`src/rtl/shift_sequencer_pkg.sv`:
```
// Shared encodings and constants for the multi-cycle shift sequencer.
// Rotate support is selected at build time by SHIFT_SEQ_ROTATE_EN.
package shift_sequencer_pkg;

    localparam int DATA_W     = 32;
    localparam int SHAMT_W    = 5;
    localparam int STEP_W     = 3;
    localparam int STEP_MAX_C = 7;

    typedef enum logic [1:0] {
        OP_SLL = 2'b00,
        OP_SRL = 2'b01,
        OP_SRA = 2'b10,
        OP_ROL = 2'b11
    } op_e;

    typedef enum logic [1:0] {
        ST_IDLE  = 2'b00,
        ST_SHIFT = 2'b01,
        ST_DONE  = 2'b10
    } state_e;

    // Distance to shift this cycle: the smaller of what is left and the per-cycle limit.
    function automatic logic [STEP_W-1:0] clip_step(input logic [SHAMT_W-1:0] rem,
                                                    input logic [SHAMT_W-1:0] lim);
        logic [STEP_W-1:0] step;
        if (rem > lim) begin
            step = lim[STEP_W-1:0];
        end else begin
            step = rem[STEP_W-1:0];
        end
        return step;
    endfunction

endpackage

```
`src/rtl/shift_step.sv`:
```
// Combinational 32-bit shift by 0..7 built from three 2:1 mux stages (1, 2, 4).
// Rotate fill is only built when SHIFT_SEQ_ROTATE_EN is defined; otherwise OP_ROL shifts left.
module shift_step
    import shift_sequencer_pkg::*;
(
    input  logic [31:0] data,
    input  logic [2:0]  amt,
    input  logic [1:0]  op,
    input  logic        fill,
    output logic [31:0] shifted
);

    logic [31:0] stage1_s;
    logic [31:0] stage2_s;
    logic [31:0] stage4_s;

    // One mux stage: pass data through or shift it by a fixed distance n.
    function automatic logic [31:0] stage_shift(input logic [31:0] d,
                                                input logic        en,
                                                input int unsigned n,
                                                input op_e         o,
                                                input logic        f);
        logic [31:0] r;
        logic [31:0] fill_mask;
        if (f) begin
            fill_mask = ~(32'hFFFF_FFFF >> n);
        end else begin
            fill_mask = 32'h0000_0000;
        end
        case (o)
            OP_SLL:  r = d << n;
            OP_SRL:  r = d >> n;
            OP_SRA:  r = (d >> n) | fill_mask;
`ifdef SHIFT_SEQ_ROTATE_EN
            OP_ROL:  r = (d << n) | (d >> (32 - n));
`else
            OP_ROL:  r = d << n;
`endif
            default: r = d << n;
        endcase
        if (en) begin
            return r;
        end else begin
            return d;
        end
    endfunction

    // Cascade the 1-, 2- and 4-bit stages.
    always_comb begin
        stage1_s = stage_shift(data,     amt[0], 1, op_e'(op), fill);
        stage2_s = stage_shift(stage1_s, amt[1], 2, op_e'(op), fill);
        stage4_s = stage_shift(stage2_s, amt[2], 4, op_e'(op), fill);
        shifted  = stage4_s;
    end

endmodule

```
`src/rtl/shift_sequencer.sv`:
```
// Multi-cycle barrel shifter: accepts an operation, shifts up to STEP_MAX bits per cycle,
// then pulses done with the result. Define SHIFT_SEQ_ROTATE_EN to enable op=11 rotate-left.
module shift_sequencer
    import shift_sequencer_pkg::*;
#(
    parameter int STEP_MAX = STEP_MAX_C
) (
    input  logic        clk,
    input  logic        rst_n,
    input  logic        start,
    input  logic [1:0]  op,
    input  logic [31:0] dataIn,
    input  logic [4:0]  shAmt,
    output logic        ready,
    output logic        busy,
    output logic        done,
    output logic [31:0] result
);

    state_e       state_r;
    state_e       state_next_s;
    logic [31:0]  work_r;
    logic [31:0]  work_next_s;
    logic [4:0]   remaining_r;
    logic [4:0]   remaining_next_s;
    logic [1:0]   op_r;
    logic [1:0]   op_next_s;
    logic         fill_r;
    logic         fill_next_s;
    logic [2:0]   step_s;
    logic [31:0]  shifted_s;
    logic [31:0]  result_r;
    logic         done_r;
    logic         ready_r;
    logic         busy_r;

    assign step_s = clip_step(remaining_r, 5'(STEP_MAX));

    shift_step u_shift_step (
        .data    (work_r),
        .amt     (step_s),
        .op      (op_r),
        .fill    (fill_r),
        .shifted (shifted_s)
    );

    // Next-state and datapath update for IDLE -> SHIFT* -> DONE -> IDLE.
    always_comb begin
        state_next_s     = state_r;
        work_next_s      = work_r;
        remaining_next_s = remaining_r;
        op_next_s        = op_r;
        fill_next_s      = fill_r;
        case (state_r)
            ST_IDLE: begin
                if (start) begin
                    work_next_s      = dataIn;
                    remaining_next_s = shAmt;
                    op_next_s        = op;
                    fill_next_s      = dataIn[31];
                    if (shAmt == 5'd0) begin
                        state_next_s = ST_DONE;
                    end else begin
                        state_next_s = ST_SHIFT;
                    end
                end else begin
                    state_next_s = ST_IDLE;
                end
            end
            ST_SHIFT: begin
                work_next_s      = shifted_s;
                remaining_next_s = remaining_r - {2'b00, step_s};
                if (remaining_next_s == 5'd0) begin
                    state_next_s = ST_DONE;
                end else begin
                    state_next_s = ST_SHIFT;
                end
            end
            ST_DONE: begin
                state_next_s = ST_IDLE;
            end
            default: begin
                state_next_s = ST_IDLE;
            end
        endcase
    end

    // State, datapath and registered handshake outputs; result loads only on entry to DONE.
    always_ff @(posedge clk or negedge rst_n) begin
        if (!rst_n) begin
            state_r     <= ST_IDLE;
            work_r      <= 32'h0000_0000;
            remaining_r <= 5'd0;
            op_r        <= 2'b00;
            fill_r      <= 1'b0;
            result_r    <= 32'h0000_0000;
            done_r      <= 1'b0;
            ready_r     <= 1'b1;
            busy_r      <= 1'b0;
        end else begin
            state_r     <= state_next_s;
            work_r      <= work_next_s;
            remaining_r <= remaining_next_s;
            op_r        <= op_next_s;
            fill_r      <= fill_next_s;
            if ((state_next_s == ST_DONE) && (state_r != ST_DONE)) begin
                result_r <= work_next_s;
            end else begin
                result_r <= result_r;
            end
            done_r      <= (state_next_s == ST_DONE);
            ready_r     <= (state_next_s == ST_IDLE);
            busy_r      <= (state_next_s != ST_IDLE);
        end
    end

    assign ready  = ready_r;
    assign busy   = busy_r;
    assign done   = done_r;
    assign result = result_r;

endmodule

```
`config.mk`:
```
export PLATFORM = asap7
export DESIGN_NAME = shift_sequencer
export DESIGN_NICKNAME = d
export VERILOG_FILES = /design/src/rtl/shift_sequencer_pkg.sv /design/src/rtl/shift_step.sv /design/src/rtl/shift_sequencer.sv
export SDC_FILE = /design/constraint.sdc
export NUM_CORES = 1
export LEC_CHECK = 0
export ABC_AREA = 1
export ABC_CLOCK_PERIOD_IN_PS = 860
export BUFFER_PORTS_ARGS = -buffer_cell BUFx2_ASAP7_75t_R
export CAP_MARGIN = 20
export CORE_MARGIN = 0.5
export CORE_UTILIZATION = 38
export CORNER = TC
export CTS_CLUSTER_SIZE = 30
export DETAILED_ROUTE_END_ITERATION = 16
export SLEW_MARGIN = 40
export SYNTH_ARGS = -nofsm -noshare
export SYNTH_HDL_FRONTEND = slang
export SYNTH_SLANG_ARGS = --single-unit
```
`constraint.sdc`:
```
# times in ps, capacitances in fF
create_clock -name clk -period 860 [get_ports clk]
set_input_delay 215 -clock clk [delete_from_list [all_inputs] [get_ports clk]]
set_output_delay 215 -clock clk [all_outputs]
set_load 0.5 [all_outputs]
```
# Word level (Yosys, flattened, before mapping)

Cells that the tools add are included.

Add/sub/neg operators: 1
$lt $le $gt $ge: 1
Equal/unequal tests: 7
Mux-type cells: 18
Bitwise gates (word level): 3
Reductions and logical operators: 11

Operator list:

| kind               | number |
|---|---|
| $pmux 32 s3        | 3 |
| $mux 32            | 7 |
| $pmux 32 s2        | 1 |
| $or 28x32->32      | 1 |
| $or 30x32->32      | 1 |
| $or 31x32->32      | 1 |
| $logic_not 5->1    | 2 |
| $pmux 5 s2         | 1 |
| $eq 2x2->1 const B | 3 |
| $logic_not 2->1    | 3 |
| $mux 2             | 3 |
| $gt 5x3->1 const B | 1 |
| $mux 5             | 1 |
| $sub 5x3->5        | 1 |
| $eq 2x1->1 const B | 2 |
| $ne 2x2->1 const B | 2 |
| $pmux 2 s2         | 1 |
| $reduce_and 2->1   | 2 |
| $reduce_bool 2->1  | 2 |
| $mux 3             | 1 |
| $reduce_or 2->1    | 1 |
| $logic_and 1x1->1  | 1 |

Register bits: 77
Output and inout port bits: 35
Word-level logic and storage cells: 50

# Longest topological paths before layout

Gate-level depths: netlist of the first run.

Depth after elaboration: 11
Mapped depth: 11
Depth with buffers taken out: 10

# Cells and area by module

Synthesis of the first run repeated with hierarchy kept, for this count alone.

Cell total of the unflattened synthesis: 854
Area, all modules: 103.139 sq um

Modules (own cells, without submodules):

| module          | instances | cells an instance | area an instance (sq um) | seq. area each (sq um) |
|---|---|---|---|---|
| shift_sequencer | 1         | 445               | 60.769                   | 28.810 |
| shift_step      | 1         | 409               | 42.369                   | 0.000 |

# Worst setup path before layout of the first run

OpenSTA, ideal clock, no wires.

Path type: in2reg
Start: in start
End: reg done_r, in the netlist done
Setup time: 25.7 ps
Arrival: 388.4 ps
Slack: 445.9 ps
Stages on the path: 5
Buffers on the path: 1
Path through: AND3x1 INVx1 OA22x2 INVx1 BUFx2

Longest elaborated chain between the ends: 3

Ends and longest elaborated chain:

| item                 | RTL line               | text |
|---|---|---|
| from (decl)          | shift_sequencer.sv:10  | `input logic start,` |
| $mux 2               | shift_sequencer.sv:56  | `if (start) begin` |
| $pmux 2 s2           | shift_sequencer.sv:54  | `case (state_r)` |
| via state_next_s[1]  | shift_sequencer.sv:21  | `state_e state_next_s;` |
| $eq 2x2->1           | shift_sequencer.sv:111 | `done_r <= (state_next_s == ST_DONE);` |
| to (signal assigned) | shift_sequencer.sv:111 |  |
| to (decl)            | shift_sequencer.sv:33  | `logic done_r;` |

The timed path passes the listed nets, and every way through them passes these cells.
A chain may end at the register's enable or synchronous reset.

# Final worst setup path of the first run

Start: reg remaining_r[3]
End: reg result_r[26], in the netlist result[26]

Longest elaborated chain between the ends: 9
Elaborated cells between the ends (all ways): 16

Ends and longest elaborated chain:

| item                                               | RTL line               | text |
|---|---|---|
| from (decl)                                        | shift_sequencer.sv:24  | `logic [4:0] remaining_r;` |
| from (signal assigned)                             | shift_sequencer.sv:103 | `remaining_r <= remaining_next_s;` |
| branches (longest 9 deep; another with $gt 5x3->1) | n/a                    |  |
| to (signal assigned)                               | shift_sequencer.sv:107 | `result_r <= work_next_s;` |
| to (signal assigned)                               | shift_sequencer.sv:109 | `result_r <= result_r;` |
| to (decl)                                          | shift_sequencer.sv:32  | `logic [31:0] result_r;` |

Parallel ways; which one is timed is not known.

==> impl_metrics.csv, run 1 <==
group,metric,value,unit
run_status,outcome,"completed",
worst_setup_path,path_cells,"AND3x1 -> BUFx3 -> NOR2x2 -> INVx1 -> NOR2x1 -> OAI21x1 -> NAND3x1 -> AOI21x1 -> AOI21x1",
cts,clockRootBuffer,"BUFx4",
yosys,ys_ff_latch,76,
sta,period_needed,540,ps
layout,num_antenna_cells,0,
routing,drc,0,
die,initial_core_util,38.7,%
yosys,syn_inst,872,
sta,relSlewSlack,47.2,%
yosys,synthXorXnorAreaFrac,0.313,%
worst_setup_path,cpPeakStageDelay,100,ps
cts,cts_sinks,76,
die,die_w,17.4,um
yosys,ys_types,32,
grt,grt.total_usage,9.37,%
layout,nets,1040,
yosys,synthesis.area,103,um2
worst_setup_path,cp.depth,9,
cts,clk_latency,67,ps
min_path,hold_path.class,"flip-flop to flip-flop",
worst_setup_path,endpoint_kind,"flip-flop",
yosys,synthSimpleGateAreaFrac,22.7,%
routing,drt-pass1-iter-count,5,
sta,max_freq,1850,MHz
worst_setup_path,crit_required,920,ps
routing,via_per_inst,6.96,
sta,fin_crit_sh,62.7,%
cts,clk_pin_slew,27,ps
grt,grt_pass1_vias,7281,
worst_setup_path,cp_num_buf_inv,2,
yosys,syn_avg_cell_area,0.118,um2
run,maxCapViolations,0,
sta,finClkSkew,5.97,ps
routing,vias,7812,
layout,fill_cells,1486,
sta,tightestPinTransition,169,ps
placement,gp_congestion,0.577,
grt,grt_overflow_total,0,
yosys,synth-compound-area-share,38.4,%
cts,cts_setup_buffers,0,
die,dieArea,304,um2
min_path,worstHoldStart,"remaining_r[2]$_DFFE_PN0P_",
yosys,synth_comb_area_leader,"compound AO/OA/AOI/OAI gates",
sta,rsz0062_at_grt,"no",
grt,grt_pass1_wl,3650,um
grt,grt_max_degree,43,
routing,final_antenna_net_count,0,
yosys,synth-async-reset-ratio,100,%
worst_setup_path,crit_path_start,"remaining_r[3]$_DFFE_PN0P_",
routing,wl_per_cell,2.04,um
layout,layout-drive-gt1-share,16.9,%
routing,drt_iter0_drc,66,
worst_setup_path,crit_type,"flip-flop to flip-flop",
worst_setup_path,cp_max_fo,25,
die,ios,77,
cts,cts_buffers,9,
worst_setup_path,cp_top_family,"simple AND/OR/NAND/NOR gates",
yosys,synth_flop_cell,"DFFASRHQNx1",
die,rows,60,
cts,h-tree-depth,3,
cts,cts.repair.resized,0,
placement,hpwl,1670,um
worst_setup_path,start_kind,"flip-flop",
layout,area_delta_synth_final,12.1,%
cts,ctsHoldBuffers,0,
min_path,hold_path_depth,1,
worst_setup_path,r2r_cells,9,
yosys,ys_seq_area_share,28.1,%
sta,report.final.slew_viol_count,0,
yosys,synth_adder_area_share,0,%
worst_setup_path,path_common_cell,"AOI21x1",
worst_setup_path,slowest_stage,"AND3x1",
sta,hold_viol_final,0,
sta,setup_tns,0,ps
cts,clk_path_buf_depth,2,
worst_setup_path,r2r_start,"remaining_r[3]$_DFFE_PN0P_",
yosys,yosysWarnings,1,
placement,io_buffer_count,76,
sta,setup_viol_count_final,0,
die,coreArea,265,um2
routing,wirelength,2300,um
cts,cts_tree,"built",
worst_setup_path,arrival,599,ps
die,die_h,17.4,um
## layout by cell type, fill, tap and decap left out, drive strengths merged
cell and n:
AOI21 140, AND2 36, NAND2 116, TIEHI 76
DFFASRHQN 76, NOR3 2, OR3 2, AOI22 2
AO21 59, OR5 1, OR2 2, OAI21 127
AO32 5, XNOR2 1, OA22 1, NOR2 28
AND3 38, OAI22 4, NAND3 20, OA211 5
OA21 8, INV 147, BUF 105, AO221 1
XOR2 1
## registers in the layout, summed over array words and instances (netlist names)
register and count:
result 32, op_r 2, busy 1, state_r 1, done 1, fill_r 1
work_r 32, remaining_r 5, ready 1
## routing by layer
layer / part of all wire (%) / routed length, um / vias to the layer above / GRT usage, %
M1: - / - / 3039 / -
M2: 42 / 967 / 4322 / 23.7
M3: 49 / 1120 / 398 / 18.7
M4: 7.2 / 166 / 53 / 1.84
M5: 1.7 / 38 / 0 / 1.54
M6: 0 / 0 / 0 / 0
M7: 0 / 0 / - / 0
## path summary, 6_finish.rpt
kind                            slack (ps)                          to
worst min register to register          68  remaining_r[2]$_DFFE_PN0P_
min in group asynchronous              142      result[19]$_DFFE_PN0P_
worst max-delay path                   320      result[26]$_DFFE_PN0P_
worst max register to register         320      result[26]$_DFFE_PN0P_
max in group asynchronous              600             ready$_DFF_PN1_
worst min-delay path                    68  remaining_r[2]$_DFFE_PN0P_
## stage by stage
step                area, um2  std cells  utilization [%]  setup WS (ps)  hold slack, ps
floorplan                 106        947                -            446            64.6
global placement          111       1098             42.0            307            68.3
detailed placement        113       1104             42.5            324            69.0
CTS                       114       1120             43.1            318            68.1
global route              115       1123             43.4            299            69.9
finish                    115       1123             43.4            320            67.8
## synth_stat cells, types with 4 or more instances
cell type / count / area [um2]
NOR2x2: 4 / 0.583
AOI21x1: 140 / 16.3
AND2x2: 36 / 3.15
OA211x2: 5 / 0.583
OAI21x1: 127 / 14.8
OA21x2: 8 / 0.816
OAI22x1: 4 / 0.583
BUFx5: 4 / 0.467
NOR2x1: 24 / 2.10
BUFx2: 35 / 2.55
NAND3x1: 20 / 3.21
NAND2x1: 116 / 10.1
INVx1: 142 / 6.21
BUFx3: 9 / 0.787
AO32x1: 5 / 0.583
AO21x1: 59 / 5.16
AND3x1: 38 / 3.32
DFFASRHQNx1: 76 / 28.8
## kinds of logic (layout without fill, tap and decap cells)
kind of cell	count (synthesis)	in the layout
simple gates	245	245
xor+xnor	2	2
flops	76	76
buf+inv	196	252
other cells	1	76
compound gates	352	352
## final cells by class
type	instances	area (um2)	area share, %
tie cells	76	3.32	2.89
multi-input cells	599	63.1	54.8
well taps	120	3.50	3.04
inverters	143	6.30	5.47
repair buffers	93	8.31	7.22
clock buffers	12	1.37	1.19
clock inverters	4	0.379	0.329
flip-flops and latches	76	28.8	25.0
Power of run 1 is left out: the tool's default activity adds up to more than one toggle a clock period on the data nets, which glitch-free logic cannot reach.
==> inputs of run 2 (changes only) <==
- ABC_CLOCK_PERIOD_IN_PS: 860 -> 490
- clock period: 860 -> 490 ps (I/O delays scaled with it)
==> run 2 against run 1 <==
  * Hold slack got worse by 3.3 ps
  * Non-clock buffer count grew 3
  * Die area unchanged
  * Utilization fell by 0.34 points
==> impl_metrics.csv, run 2 (synthesis gave the netlist of run 1 again) <==
group,metric,value,unit
sta,relSlewSlack,48.9,%
die,rows,60,
worst_setup_path,path_cells,"XOR2x2 -> NOR2x1 -> INVx2 -> NOR3x1 -> AOI21x1 -> NAND2x1 -> AOI21x1 -> AOI21x1",
die,die_h,17.4,um
sta,report.final.slew_viol_count,0,
routing,wirelength,2340,um
grt,grt_pass1_wl,3660,um
grt,grt_max_degree,36,
die,coreArea,265,um2
cts,cts_buffers,9,
grt,grt_pass1_vias,7237,
routing,vias,7969,
worst_setup_path,crit_required,550,ps
layout,layout_commonest_cell,"INVx1",
die,dieArea,304,um2
cts,cts_setup_buffers,0,
worst_setup_path,cp_max_fo,22,
layout,area_delta_synth_final,11.3,%
routing,drt-pass1-iter-count,4,
routing,drt_iter0_drc,135,
min_path,hold_path.class,"input pin to async pin",
cts,ctsHoldBuffers,0,
routing,drc,0,
sta,setup_viol_count_final,0,
die,initial_core_util,38.7,%
placement,gp_congestion,0.582,
worst_setup_path,path_common_cell,"AOI21x1",
layout,finalInstanceArea,114,um2
cts,cts.repair.resized,0,
grt,grt.total_usage,9.47,%
placement,io_buffer_count,76,
sta,finClkSkew,6.39,ps
placement,placed_area,112,um2
layout,layout_common_cells,"INVx1 (141), AOI21x1 (140), OAI21x1 (127)",
run,maxCapViolations,0,
cts,cts_sinks,76,
cts,clockRootBuffer,"BUFx4",
grt,grt_overflow_total,0,
cts,clk_path_buf_depth,2,
worst_setup_path,cp_top_family,"simple AND/OR/NAND/NOR gates",
layout,fill_cells,1515,
routing,wl_per_cell,2.08,um
worst_setup_path,crit_type,"flip-flop to flip-flop",
sta,rsz0062_at_grt,"no",
cts,clk_pin_slew,30,ps
sta,fin_crit_sh,91.8,%
layout,layout-drive-gt1-share,17.1,%
worst_setup_path,start_kind,"flip-flop",
placement,hpwl,1690,um
worst_setup_path,cp_num_buf_inv,1,
sta,tightestPinTransition,164,ps
worst_setup_path,arrival,510,ps
run_status,outcome,"completed",
sta,max_freq,2220,MHz
worst_setup_path,endpoint_kind,"flip-flop",
die,die_w,17.4,um
die,ios,77,
routing,via_per_inst,7.08,
layout,nets,1043,
routing,final_antenna_net_count,0,
cts,h-tree-depth,3,
worst_setup_path,slowest_stage,"DFFASRHQNx1",
cts,cts_tree,"built",
sta,hold_viol_final,0,
worst_setup_path,cpPeakStageDelay,91,ps
sta,period_needed,450,ps
sta,setup_tns,0,ps
layout,num_antenna_cells,0,
cts,clk_latency,69,ps
run 2: cell types whose count changed in the layout (fill, tap and decap cells not counted), sizes merged:
| cell | previous run | this run |
|---|---|---|
| BUF | 105 | 106 |
| CKINVDC | 0 | 1 |
| INV | 147 | 148 |
run 2: final timing paths:
| path | slack [ps] | startpoint | cells after the start | endpoint |
|---|---|---|---|---|
| max in group asynchronous | 316 | rst_n | 2 | result[5]$_DFFE_PN0P_ |
| hold reg to reg | 69 | remaining_r[2]$_DFFE_PN0P_ | 1 | remaining_r[2]$_DFFE_PN0P_ |
| setup / recovery | 40 | op_r[1]$_DFFE_PN0P_ | 8 | result[5]$_DFFE_PN0P_ |
| hold / removal | 64 | rst_n | 1 | result[20]$_DFFE_PN0P_ |
| setup reg to reg | 40 | op_r[1]$_DFFE_PN0P_ | 8 | result[5]$_DFFE_PN0P_ |
| min in group clk | 69 | remaining_r[2]$_DFFE_PN0P_ | 1 | remaining_r[2]$_DFFE_PN0P_ |
run 2: worst register-to-register path: cells and delay by family (launching register included):
family | cells | stage delay [ps]
buf+inv | 1 | 84
flops | 1 | 91
xor+xnor | 1 | 88
simple gates | 3 | 128
compound gates | 3 | 52
run 2: layout make-up:
cell class                 count  area [um2]  area share [%]
multi-input combinational    599        63.1            55.2
sequential                    76        28.8            25.2
timing repair buffer          96        7.41            6.49
inverter                     143        6.28            5.50
tap                          120        3.50            3.06
tie                           76        3.32            2.91
clock buffer                  10       0.991           0.868
clock inverter                 6       0.787           0.690
run 2: routing by layer:
metal  up-vias  wire length (um)  track usage (%)
M1        3045                 -                -
M5           2                41             1.70
M6           0                 0                0
M7           -                 0                0
M3         381              1150             19.1
M4          55               168             1.89
M2        4486               980             23.4
run 2: per-stage QoR:
stage	instances	utilization, %	setup WS (ps)	hold WS (ps)
4_1_cts	1126	43.1	44.6	65.3
3_3_place_gp	1110	42.4	60.8	70.1
5_1_grt	1126	43.1	30.7	63.5
2_1_floorplan	947	-	157	64.6
3_5_place_dp	1110	42.4	51.7	69.6
6_report	1126	43.1	40.3	64.5
Power of run 2 is left out for the same reason.
